### src/rtl/store_buffer.sv
// Write-back store buffer between a CPU and a single-port memory: queues stores,
// forwards pending store data to loads, and lets load misses go ahead of queued stores.
module store_buffer #(
    parameter int unsigned DEPTH = 4,
    parameter int unsigned WIDTH = 32
) (
    input  logic             clk,
    input  logic             reset,
    input  logic             cpu_we,
    input  logic             cpu_re,
    input  logic [WIDTH-1:0] cpu_addr,
    input  logic [WIDTH-1:0] cpu_wdata,
    output logic [WIDTH-1:0] cpu_rdata,
    output logic             cpu_rvalid,
    output logic             stall,
    output logic             mem_req,
    output logic             mem_we,
    output logic [WIDTH-1:0] mem_addr,
    output logic [WIDTH-1:0] mem_wdata,
    input  logic [WIDTH-1:0] mem_rdata,
    input  logic             mem_ready
);

    localparam int unsigned PtrW = $clog2(DEPTH);
    localparam int unsigned CntW = $clog2(DEPTH + 1);

    typedef enum logic [1:0] {StIdle, StWrite, StRead} state_e;

    state_e            r_state;
    logic [WIDTH-1:0]  r_rd_addr;
    logic [WIDTH-1:0]  r_addr [DEPTH];
    logic [WIDTH-1:0]  r_data [DEPTH];
    logic [PtrW-1:0]   r_head;
    logic [PtrW-1:0]   r_tail;
    logic [CntW-1:0]   r_count;

    logic              w_full;
    logic              w_load;
    logic              w_hit;
    logic [WIDTH-1:0]  w_fwd_data;
    logic              w_miss;
    logic              w_push;
    logic              w_pop;
    logic              w_rd_done;

    assign w_full    = (r_count == CntW'(DEPTH));
    assign w_load    = cpu_re & ~cpu_we;
    assign w_miss    = w_load & ~w_hit;
    assign w_push    = cpu_we & ~w_full;
    assign w_pop     = (r_state == StWrite) & mem_ready;
    assign w_rd_done = (r_state == StRead) & mem_ready;

    // Walk oldest to youngest so the last match (youngest store) wins.
    always_comb begin
        w_hit      = 1'b0;
        w_fwd_data = '0;
        for (int unsigned i = 0; i < DEPTH; i++) begin
            if ((CntW'(i) < r_count) &&
                (r_addr[r_head + PtrW'(i)][WIDTH-1:2] == cpu_addr[WIDTH-1:2])) begin
                w_hit      = 1'b1;
                w_fwd_data = r_data[r_head + PtrW'(i)];
            end
        end
    end

    always_comb begin
        mem_req   = 1'b0;
        mem_we    = 1'b0;
        mem_addr  = '0;
        mem_wdata = '0;
        unique case (r_state)
            StWrite: begin
                mem_req   = 1'b1;
                mem_we    = 1'b1;
                mem_addr  = r_addr[r_head];
                mem_wdata = r_data[r_head];
            end
            StRead: begin
                mem_req  = 1'b1;
                mem_addr = r_rd_addr;
            end
            default: ;
        endcase
    end

    always_comb begin
        cpu_rvalid = 1'b0;
        cpu_rdata  = '0;
        if (w_load && w_hit) begin
            cpu_rvalid = 1'b1;
            cpu_rdata  = w_fwd_data;
        end else if (w_rd_done) begin
            cpu_rvalid = 1'b1;
            cpu_rdata  = mem_rdata;
        end
        stall = (cpu_we & w_full) | (w_miss & ~w_rd_done);
    end

    // Entry storage is not cleared on reset; count==0 makes it unreachable.
    always_ff @(posedge clk) begin
        if (reset) begin
            r_head  <= '0;
            r_tail  <= '0;
            r_count <= '0;
        end else begin
            if (w_push) begin
                r_addr[r_tail] <= cpu_addr;
                r_data[r_tail] <= cpu_wdata;
                r_tail         <= r_tail + PtrW'(1);
            end
            if (w_pop) begin
                r_head <= r_head + PtrW'(1);
            end
            unique case ({w_push, w_pop})
                2'b10:   r_count <= r_count + CntW'(1);
                2'b01:   r_count <= r_count - CntW'(1);
                default: ;
            endcase
        end
    end

    always_ff @(posedge clk) begin
        if (reset) begin
            r_state   <= StIdle;
            r_rd_addr <= '0;
        end else begin
            unique case (r_state)
                StIdle: begin
                    if (w_miss) begin
                        r_state   <= StRead;
                        r_rd_addr <= cpu_addr;
                    end else if (r_count != '0) begin
                        r_state <= StWrite;
                    end
                end
                StWrite: if (mem_ready) r_state <= StIdle;
                StRead:  if (mem_ready) r_state <= StIdle;
                default: r_state <= StIdle;
            endcase
        end
    end

endmodule

### config.mk
export PLATFORM = ihp-sg13g2
export DESIGN_NAME = store_buffer
export DESIGN_NICKNAME = d
export VERILOG_FILES = /design/src/rtl/store_buffer.sv
export SDC_FILE = /design/constraint.sdc
export NUM_CORES = 1
export LEC_CHECK = 0
export BUFFER_PORTS_ARGS = -buffer_cell sg13g2_buf_2
export CAP_MARGIN = 40
export CELL_PAD_IN_SITES_DETAIL_PLACEMENT = 0
export CELL_PAD_IN_SITES_GLOBAL_PLACEMENT = 1
export CORE_MARGIN = 20
export CORE_UTILIZATION = 56
export CTS_BUF_LIST = sg13g2_buf_2
export DETAILED_ROUTE_END_ITERATION = 16
export PLACE_DENSITY = 0.87
export SETUP_SLACK_MARGIN = 0.5
export SLEW_MARGIN = 15
export SYNTH_ARGS = -nofsm -noshare
export SYNTH_HDL_FRONTEND = slang
export SYNTH_SLANG_ARGS = --single-unit
### constraint.sdc
create_clock -name clk -period 3.9 [get_ports clk]
set_input_delay 0.585 -clock clk [delete_from_list [all_inputs] [get_ports clk]]
set_output_delay 0.585 -clock clk [all_outputs]
set_load 0.02 [all_outputs]
* Yosys cells after proc, flatten, opt, wreduce, memory -nomap -nowiden
Memory sizes are Yosys's and may differ from the RTL's. A register that Yosys moved wholly into a read port is not among the register bits.
Index checks and enable logic that the tools add are counted.
** Cells by class
- Add/subtract/negate cells :: 6
- Order comparisons :: 4
- Equal/unequal tests :: 11
- Muxes and demuxes :: 28
- Bitwise logic cells :: 12
- Reduce and logical (&&, ||, !) cells :: 11
** Operators by type and width (number)
- 2-to-1 mux 32 bit :: 7
- == test 30 bit :: 4
- one-hot mux 32 bit (2 select lines) :: 1
- 2-to-1 mux 2 bit :: 7
- 2-to-1 mux 1 bit :: 11
- AND 1 bit :: 7
- less-than comparator 1 x 3 -> 1 bit, first input constant :: 2
- less-than comparator 2 x 3 -> 1 bit, first input constant :: 2
- one-hot mux 3 bit (2 select lines) :: 1
- logical AND 1 bit :: 5
- adder 2 x 1 -> 2 bit, second input constant :: 2
- adder 2 bit, second input constant :: 2
- == test 2 x 1 -> 1 bit, second input constant :: 2
- == test 2 bit, second input constant :: 2
- inverter 1 bit :: 4
- one-hot mux 2 bit (2 select lines) :: 1
- AND reduction 2 bit :: 2
- adder 3 x 1 -> 3 bit, second input constant :: 1
- == test 3 bit, second input constant :: 1
- inequality test 3 bit, second input constant :: 1
- nonzero test 3 bit :: 1
- subtractor 3 x 1 -> 3 bit, second input constant :: 1
- logical NOT 2 bit :: 1
- inequality test 2 x 1 -> 1 bit, second input constant :: 1
- other kinds (3) :: 3
** Word-level totals
- Flip-flop bits (word level) :: 41
- Memory bits (writable) :: 256
- Output and inout port bits :: 100
- Word-level logic and storage cells :: 79
- Memories :: 2
** Memory list
- r_addr :: depth 4, bits a word 32, rd ports 4, clocked after Yosys merged registers in 1, wr ports 1, line 31 : logic [WIDTH-1:0] r_addr [DEPTH];
- r_data :: depth 4, bits a word 32, rd ports 4, clocked after Yosys merged registers in 1, wr ports 1, line 32 : logic [WIDTH-1:0] r_data [DEPTH];

* Logic depth before layout (Yosys ltp)
Gate-level depths: netlist (run 1).
An unclocked memory read counts as a cell.
- Depth after elaboration :: 11
- Gate-level depth with buffers :: 16

* Least setup slack after synthesis (run 1)
Ideal clock, no wire load.
- Path kind :: input-to-output
- From :: input port cpu_addr[2]
- To :: output port cpu_rdata[12]
- Data arrival time :: 2.032 ns
- Required time :: 3.315 ns
- Path slack :: 1.283 ns
- Stages on the path :: 12
- Buffers on the path :: 3
- Cells stage by stage :: buf_1 -> inv_1 -> or2_1 -> a21oi_1 -> nor4_2 -> nand4_1 -> nor4_2 -> buf_4 -> buf_4 -> and2_1 -> nor3_1 -> o21ai_1
** On the way
- Cells in the longest elaborated chain, start to end :: 8
- Elaborated cells on any way between the ends :: 18
** RTL lines
- from (decl) :: line 11 : input logic [WIDTH-1:0] cpu_addr,
- == test 30 bit :: line 59 : (r_addr[r_head + PtrW'(i)][WIDTH-1:2] == cpu_addr[WIDTH-1:2])) begin
- logical AND 1 bit :: line 58 : if ((CntW'(i) < r_count) &&
- 2-to-1 mux 1 bit (4 in series) :: line 58
- logical AND 1 bit :: line 89 : if (w_load && w_hit) begin
- 2-to-1 mux 32 bit (*) :: line 89
- to (decl) :: line 13 : output logic [WIDTH-1:0] cpu_rdata,
Every way passes the cells marked *; elsewhere a longest branch is shown, timed or not.

==> insert_results.sql, run 1 <==
INSERT INTO impl_metrics (metric_group, metric, value, unit) VALUES
('run_status', 'run_status', 'complete, but fails checks', ''),
('run_status', 'failed_checks', 'fanout limit', ''),
('global_route', 'first_global_vias', '18500', ''),
('worst_setup_path', 'cp_common_cell', 'sg13g2_buf_8', ''),
('hold_path', 'worstHoldPathCells', '2', ''),
('synthesis', 'synth.yosys.seq_area_share', '36.0', '%'),
('clocking', 'clkSlewWorstSetupHoldPaths', '0.06', 'ns'),
('global_route', 'global_route.overflow_total', '0', ''),
('layout', 'nFillCells', '3481', ''),
('clocking', 'numCtsBuffers', '92', ''),
('drt', 'total_routed_length', '93600', 'um'),
('drt', 'first_pass_iters', '5', ''),
('worst_setup_path', 'crit-reg2reg-launch', 'r_head[0]', ''),
('synthesis', 'synthTopCellsByArea', 'sg13g2_dfrbpq_1 36%, sg13g2_mux2_1 18%, sg13g2_mux4_1 15%', ''),
('layout', 'synthToLayoutAreaGrowth', '13.7', '%'),
('worst_setup_path', 'critical_path.reg2reg.endpoint', 'r_rd_addr[15]', ''),
('drt', 'wl_per_cell', '33.6', 'um'),
('global_route', 'grt_first_pass_wirelength', '139000', 'um'),
('floorplan', 'initial_utilization', '57.2', '%'),
('synthesis', 'post_synth_instance_area', '0.0407', 'mm2'),
('timing', 'final-hold-violation-count', '0', ''),
('worst_setup_path', 'reg2reg_slack', '1.09', 'ns'),
('drt', 'metal3WireLength', '41100', 'um'),
('worst_setup_path', 'max_stage_delay', '0.29', 'ns'),
('drt', 'drt_first_iter_violations', '1109', ''),
('hold_path', 'min-delay-start', 'reset', ''),
('timing', 'worstMarginPinSlew', '1.08', 'ns'),
('placed_design', 'place.detailed.hpwl', '72800', 'um'),
('floorplan', 'ports_placed_on_the_boundary', '201', ''),
('floorplan', 'number_of_placement_rows', '70', ''),
('clocking', 'ctsHtreeMaxLevel', '4', ''),
('timing', 'setup_viol', '0', ''),
('worst_setup_path', 'timing.critical_path.buf_inv', '4', ''),
('hold_path', 'worst_hold_path_type', 'in2reg', ''),
('placed_design', 'portBuffers', '200', ''),
('drt', 'wl_metal2', '47600', 'um'),
('floorplan', 'die_wd', '310', 'um'),
('floorplan', 'fp.dieH', '310', 'um'),
('drt', 'detailroute.via_count', '18300', ''),
('floorplan', 'core_area', '0.0713', 'mm2'),
('worst_setup_path', 'category_of_cells_accounting_for_the_largest_share_of_critical_path_delay', 'simple AND/OR/NAND/NOR gates', ''),
('worst_setup_path', 'rr_worst_depth', '16', ''),
('synthesis', 'synth_cells', '2179', ''),
('drt', 'ant_nets_after_route', '0', ''),
('worst_setup_path', 'worstSetupPathType', 'reg2out', ''),
('floorplan', 'fp.dieArea', '0.0959', 'mm2'),
('layout', 'fin_cells', '2788', ''),
('worst_setup_path', 'cp-start-kind', 'register', ''),
('clocking', 'ctsRootBufferMaster', 'sg13g2_buf_2', ''),
('worst_setup_path', 'critical_path.endpoint_type', 'output port', ''),
('global_route', 'grt_util_all_layers', '12.3', '%'),
('layout', 'stdcell_area', '0.0463', 'mm2'),
('timing', 'maxSlewViolCount', '0', ''),
('worst_setup_path', 'critPathRequiredTime', '3.31', 'ns'),
('layout', 'layout.nets', '2844', ''),
('clocking', 'clock_path_buffers', '3', ''),
('drt', 'dr_vias_cell', '6.55', ''),
('timing', 'timing.max_slew.rel_slack', '56.8', '%'),
('worst_setup_path', 'slowest_stage', 'sg13g2_dfrbpq_2', ''),
('timing', 'unrepaired_setup_endpoints_after_global_routing', 'true', ''),
('floorplan', 'floorplan.tapcells', '0', ''),
('flow_run', 'maxCapViolations', '0', ''),
('placed_design', 'placed_cell_area', '0.0433', 'mm2'),
('clocking', 'worstSkewPairLatency', '0.59', 'ns'),
('timing', 'fanout_violations', '1', ''),
('worst_setup_path', 'critical_path_arrival', '2.94', 'ns'),
('worst_setup_path', 'critical_path.max_fanout', '7', ''),
('timing', 'tns', '0', 'ns'),
('synthesis', 'yosysTopAreaCell', 'sg13g2_dfrbpq_1', ''),
('synthesis', 'synth_warn', '1', ''),
('synthesis', 'synthesized_area_divided_by_synthesized_cell_count', '18.7', 'um2');
cells by family after synthesis:
group	share of synthesized area (%)
multiplexers	33.3
AND/OR/NAND/NOR	10.8
buffers and inverters	9.16
flip-flops	36.0
AO/OA/AOI/OAI	6.81
XOR/XNOR	3.88
other	0.0178
placed cells by master (no fill, tap or decap), types with 8 or more instances in the layout:
master and instances:
sg13g2_mux2_1 408, sg13g2_buf_2 338, sg13g2_tiehi 299, sg13g2_dfrbpq_1 295
sg13g2_buf_1 197, sg13g2_mux4_1 161, sg13g2_o21ai_1 161, sg13g2_inv_1 119
sg13g2_nand2_1 105, sg13g2_and2_1 100, sg13g2_xnor2_1 91, sg13g2_nor2b_1 68
sg13g2_nor2_1 49, sg13g2_a22oi_1 44, sg13g2_buf_8 42, sg13g2_a21o_1 38
sg13g2_nor3_1 37, sg13g2_nor3_2 36, sg13g2_a21oi_1 27, sg13g2_buf_4 23
sg13g2_nand4_1 22, sg13g2_xor2_1 18, sg13g2_nand3_1 16, sg13g2_nor4_2 15
sg13g2_nand2b_1 15, sg13g2_or2_1 11, sg13g2_inv_2 9, sg13g2_nor4_1 8
worst register-to-register path, delay by kind of cell (launching register included):
family | cells | stage delay [ns]
AO/OA/AOI/OAI | 3 | 0.38
buffers and inverters | 7 | 1.06
AND/OR/NAND/NOR | 5 | 0.75
flip-flops | 1 | 0.28
multiplexers | 1 | 0.21
through the flow:
step	setup WS, ns	hold slack, ns	power (uW)
floorplan	1.28	0.282	8550
global placement	0.407	0.300	9170
detailed placement	0.321	0.305	9290
CTS	0.465	0.185	10700
global route	0.215	0.119	11200
finish	0.380	0.200	10800
worst max path at each step:
| stage | to | slack, ns | start | depth (start not counted) |
|---|---|---|---|---|
| 4_1_cts | cpu_rdata[27] | 0.46 | register | 13 |
| 2_1_floorplan | cpu_rdata[12] | 1.28 | cpu_addr[2] | 12 |
| 3_5_place_dp | cpu_rdata[28] | 0.32 | r_head[0] | 16 |
| 5_1_grt | cpu_rdata[21] | 0.22 | register | 13 |
| 3_3_place_gp | cpu_rdata[8] | 0.41 | cpu_addr[24] | 15 |
| 6_report | cpu_rdata[27] | 0.38 | register | 13 |
area by class of cell:
cell class	instances	area [um2]	area share [%]
clock buffer	97	880	1.90
clock inverter	42	254	0.548
inverter	89	492	1.06
multi-input combinational	1455	22700	49.1
sequential	299	14700	31.6
tie	299	2170	4.69
timing repair buffer	507	5120	11.1
state kept, by name (all words and copies together) (netlist names), named ones only:
signal	count
r_count	3
r_state	2
r_rd_addr	32
r_addr	128
r_head	2
r_tail	2
r_data	128
power breakdown:
part           internal, uW  switching [uW]
logic                  1840            1410
clock network           526             839
registers              5410             745
total                  7770            3000
timing repair:
item | 4_1_cts | 5_1_grt
hold buffers | 0 | 0
setup buffers | 45 | 10
pin swaps | 33 | 60
endpoints found under the setup margin | 34 | 34
gates resized for setup | 174 | 66
metal layers:
metal | share of wire [%] | GRT usage, %
Metal2 | 51 | 30.4
Metal3 | 44 | 19.5
Metal4 | 5.1 | 0.607
Metal5 | 0.029 | 0
Power figures use the tool's default switching activity.
==> run 2, diff against run 1 <==
--- a/config.mk
+++ b/config.mk
@@ -10,11 +10,11 @@
 export CELL_PAD_IN_SITES_DETAIL_PLACEMENT = 0
 export CELL_PAD_IN_SITES_GLOBAL_PLACEMENT = 1
 export CORE_MARGIN = 20
-export CORE_UTILIZATION = 56
+export CORE_UTILIZATION = 50
 export CTS_BUF_LIST = sg13g2_buf_2
 export DETAILED_ROUTE_END_ITERATION = 16
-export PLACE_DENSITY = 0.87
-export SETUP_SLACK_MARGIN = 0.5
+export PLACE_DENSITY = 0.79
+export SETUP_SLACK_MARGIN = 0.15
 export SLEW_MARGIN = 15
 export SYNTH_ARGS = -nofsm -noshare
 export SYNTH_HDL_FRONTEND = slang
==> run 2 against run 1 <==
Total power rose by 0.28%. Global-route usage fell by 0.98 points. Critical path depth rose by 6. Highest routed layer unchanged. Sequential share of layout area fell by 0.27 points. First-iteration DRC count rose by 14%. Maximum frequency fell by 4.3%. Clock-buffer cell count did not move. Non-clock buffer count rose by 83. The flow still finishes with violations (fanout limit). Final area rose by 0.87%.
==> insert_results.sql, run 2 (synthesis gave the netlist of run 1 again) <==
INSERT INTO impl_metrics (metric_group, metric, value, unit) VALUES
('run_status', 'run_status', 'complete, but fails checks', ''),
('run_status', 'failed_checks', 'fanout limit', ''),
('layout', 'antenna_cells_inserted', '0', ''),
('flow_run', 'maxCapViolations', '0', ''),
('timing', 'maxSlewViolCount', '0', ''),
('layout', 'layout.cells.most_common', 'sg13g2_mux2_1', ''),
('worst_setup_path', 'cp-start-kind', 'register', ''),
('hold_path', 'min-delay-start', 'reset', ''),
('hold_path', 'worst_hold_path_type', 'in2reg', ''),
('power', 'powerDensity', '231', 'mW/mm2'),
('floorplan', 'ports_placed_on_the_boundary', '201', ''),
('power', 'p_leak', '2.33', 'uW'),
('timing', 'hold-worst-slack', '0.240', 'ns'),
('worst_setup_path', 'max_stage_delay', '0.24', 'ns'),
('drt', 'detailroute.via_count', '18400', ''),
('drt', 'first_pass_iters', '5', ''),
('placed_design', 'finalWeightedCongestion', '0.559', ''),
('worst_setup_path', 'critical_path_arrival', '3.09', 'ns'),
('placed_design', 'place.detailed.hpwl', '76100', 'um'),
('placed_design', 'portBuffers', '200', ''),
('clocking', 'cts_num_sinks', '299', ''),
('timing', 'fanout_violations', '1', ''),
('floorplan', 'fp.dieArea', '0.106', 'mm2'),
('clocking', 'worstSkewPairLatency', '0.54', 'ns'),
('drt', 'total_routed_length', '96000', 'um'),
('timing', 'setup_viol', '0', ''),
('timing', 'finalWorstSetupSlack', '0.221', 'ns'),
('clocking', 'clock_path_buffers', '3', ''),
('layout', 'layout.nets', '2927', ''),
('layout', 'synthToLayoutAreaGrowth', '14.7', '%'),
('worst_setup_path', 'crit-reg2reg-launch', 'r_head[0]', ''),
('timing', 'final_min_period_over_clock_period', '94.3', '%'),
('floorplan', 'core_area', '0.0798', 'mm2'),
('drt', 'drcViolationCount', '0', ''),
('global_route', 'grt_first_pass_wirelength', '141000', 'um'),
('floorplan', 'die_wd', '325', 'um'),
('global_route', 'grt_util_all_layers', '11.4', '%'),
('worst_setup_path', 'critical_path.max_fanout', '8', ''),
('clocking', 'clkSlewWorstSetupHoldPaths', '0.06', 'ns'),
('timing', 'fmax', '0.272', 'GHz'),
('drt', 'dr_vias_cell', '6.43', ''),
('layout', 'biggestRegsByFlops', 'r_addr (128), r_data (128), r_rd_addr (32)', ''),
('placed_design', 'post-place-ws', '0.0316', 'ns'),
('power', 'power.ir.vdd_worst', '3.20', 'mV'),
('drt', 'wl_per_cell', '33.5', 'um'),
('global_route', 'first_global_vias', '18800', ''),
('worst_setup_path', 'cp_common_cell', 'sg13g2_buf_16', ''),
('worst_setup_path', 'critPathRequiredTime', '3.31', 'ns'),
('timing', 'worstMarginPinSlew', '0.534', 'ns'),
('clocking', 'numCtsBuffers', '92', ''),
('timing', 'unrepaired_setup_endpoints_after_global_routing', 'true', ''),
('floorplan', 'initial_utilization', '51.1', '%'),
('timing', 'fin_worst_skew', '0.0527', 'ns'),
('global_route', 'grt_start_max_net_pins', '17', ''),
('clocking', 'hold_buffers', '0', ''),
('timing', 'finalWorstPathRequiredPeriod', '3.68', 'ns'),
('floorplan', 'floorplan.tapcells', '0', ''),
('worst_setup_path', 'crit_start', 'r_head[0]', ''),
('layout', 'most-common-layout-cells', '410 x sg13g2_mux2_1, 330 x sg13g2_buf_2, 299 x sg13g2_tiehi', ''),
('worst_setup_path', 'crit_chain', 'buf_8, buf_16, buf_16, mux4_1, xnor2_1, nand4_1, nor4_2, nand4_1, nor4_2, buf_4, buf_8, buf_16, buf_16, buf_16, buf_1, and2_1, nor3_2, o21ai_1, buf_2', ''),
('timing', 'timing.max_slew.rel_slack', '78.7', '%'),
('floorplan', 'number_of_placement_rows', '74', ''),
('global_route', 'global_route.overflow_total', '0', ''),
('clocking', 'ctsHtreeMaxLevel', '4', ''),
('timing', 'tns', '0', 'ns'),
('worst_setup_path', 'slowest_stage', 'sg13g2_dfrbpq_2', ''),
('clocking', 'cts_tree', 'done', ''),
('clocking', 'ctsRootBufferMaster', 'sg13g2_buf_2', ''),
('drt', 'drt_first_iter_violations', '1267', ''),
('worst_setup_path', 'worstSetupPathType', 'reg2out', ''),
('worst_setup_path', 'critical_path.endpoint_type', 'output port', ''),
('floorplan', 'fp.dieH', '325', 'um'),
('global_route', 'grt_antenna_before_repair', '1', ''),
('drt', 'ant_nets_after_route', '0', ''),
('timing', 'final-hold-violation-count', '0', ''),
('layout', 'final_layout_size_suffix_gt1_share', '15.3', '%');
run 2: critical path, delay by kind of cell, from the launching register on:
kind	cells	cell delay [ns]
flops	1	0.24
mux	1	0.22
buf+inv	10	0.91
simple gates	6	0.83
compound gates	1	0.12
xor+xnor	1	0.20
run 2: area by class of cell:
cell class                 instances  area, um2
clock buffer                      97        880
clock inverter                    40        245
fill                            4255      33000
inverter                          89        492
multi-input combinational       1455      22500
sequential                       299      14700
tie                              299       2170
timing repair buffer             590       5780
run 2: what timing repair did:
action | 4_1_cts | 5_1_grt
cloned | 0 | 0
gates resized for setup | 50 | 96
endpoints found under the setup margin | 34 | 33
pin swaps | 12 | 40
setup buffers | 6 | 42
run 2: through the flow:
stage	util [%]	cells	cell area, um2	total power (uW)
3_3_place_gp	55.5	2684	44300	9290
5_1_grt	58.6	2869	46700	11300
4_1_cts	57.2	2827	45600	10700
6_report	58.6	2869	46700	10800
3_5_place_dp	55.5	2684	44300	9390
2_1_floorplan	-	2477	42900	8550
run 2: path summary, 6_finish.rpt:
path / depth (start not counted) / end / slack [ns]
worst max-delay path: 19 / cpu_rdata[23] / 0.22
worst min-delay path: 2 / r_tail[1] / 0.24
worst max register to register: 18 / r_rd_addr[7] / 0.99
worst min register to register: 2 / r_addr[3][24] / 0.32
run 2: report_power, final:
| group | total, uW | switching (uW) | internal, uW |
|---|---|---|---|
| Clock | 1350 | 829 | 524 |
| Sequential | 6120 | 714 | 5410 |
| Combinational | 3320 | 1450 | 1870 |
| Total | 10800 | 2990 | 7800 |
run 2: metal layers:
metal / part of all wire [%] / vias to the layer above / GRT usage (%) / wire length (um)
Metal5: 0.12 / - / 0 / 112
Metal2: 52 / 8759 / 28.5 / 50100
Metal3: 43 / 596 / 17.6 / 40900
Metal1: - / 9068 / - / -
Metal4: 5.1 / 21 / 0.495 / 4850
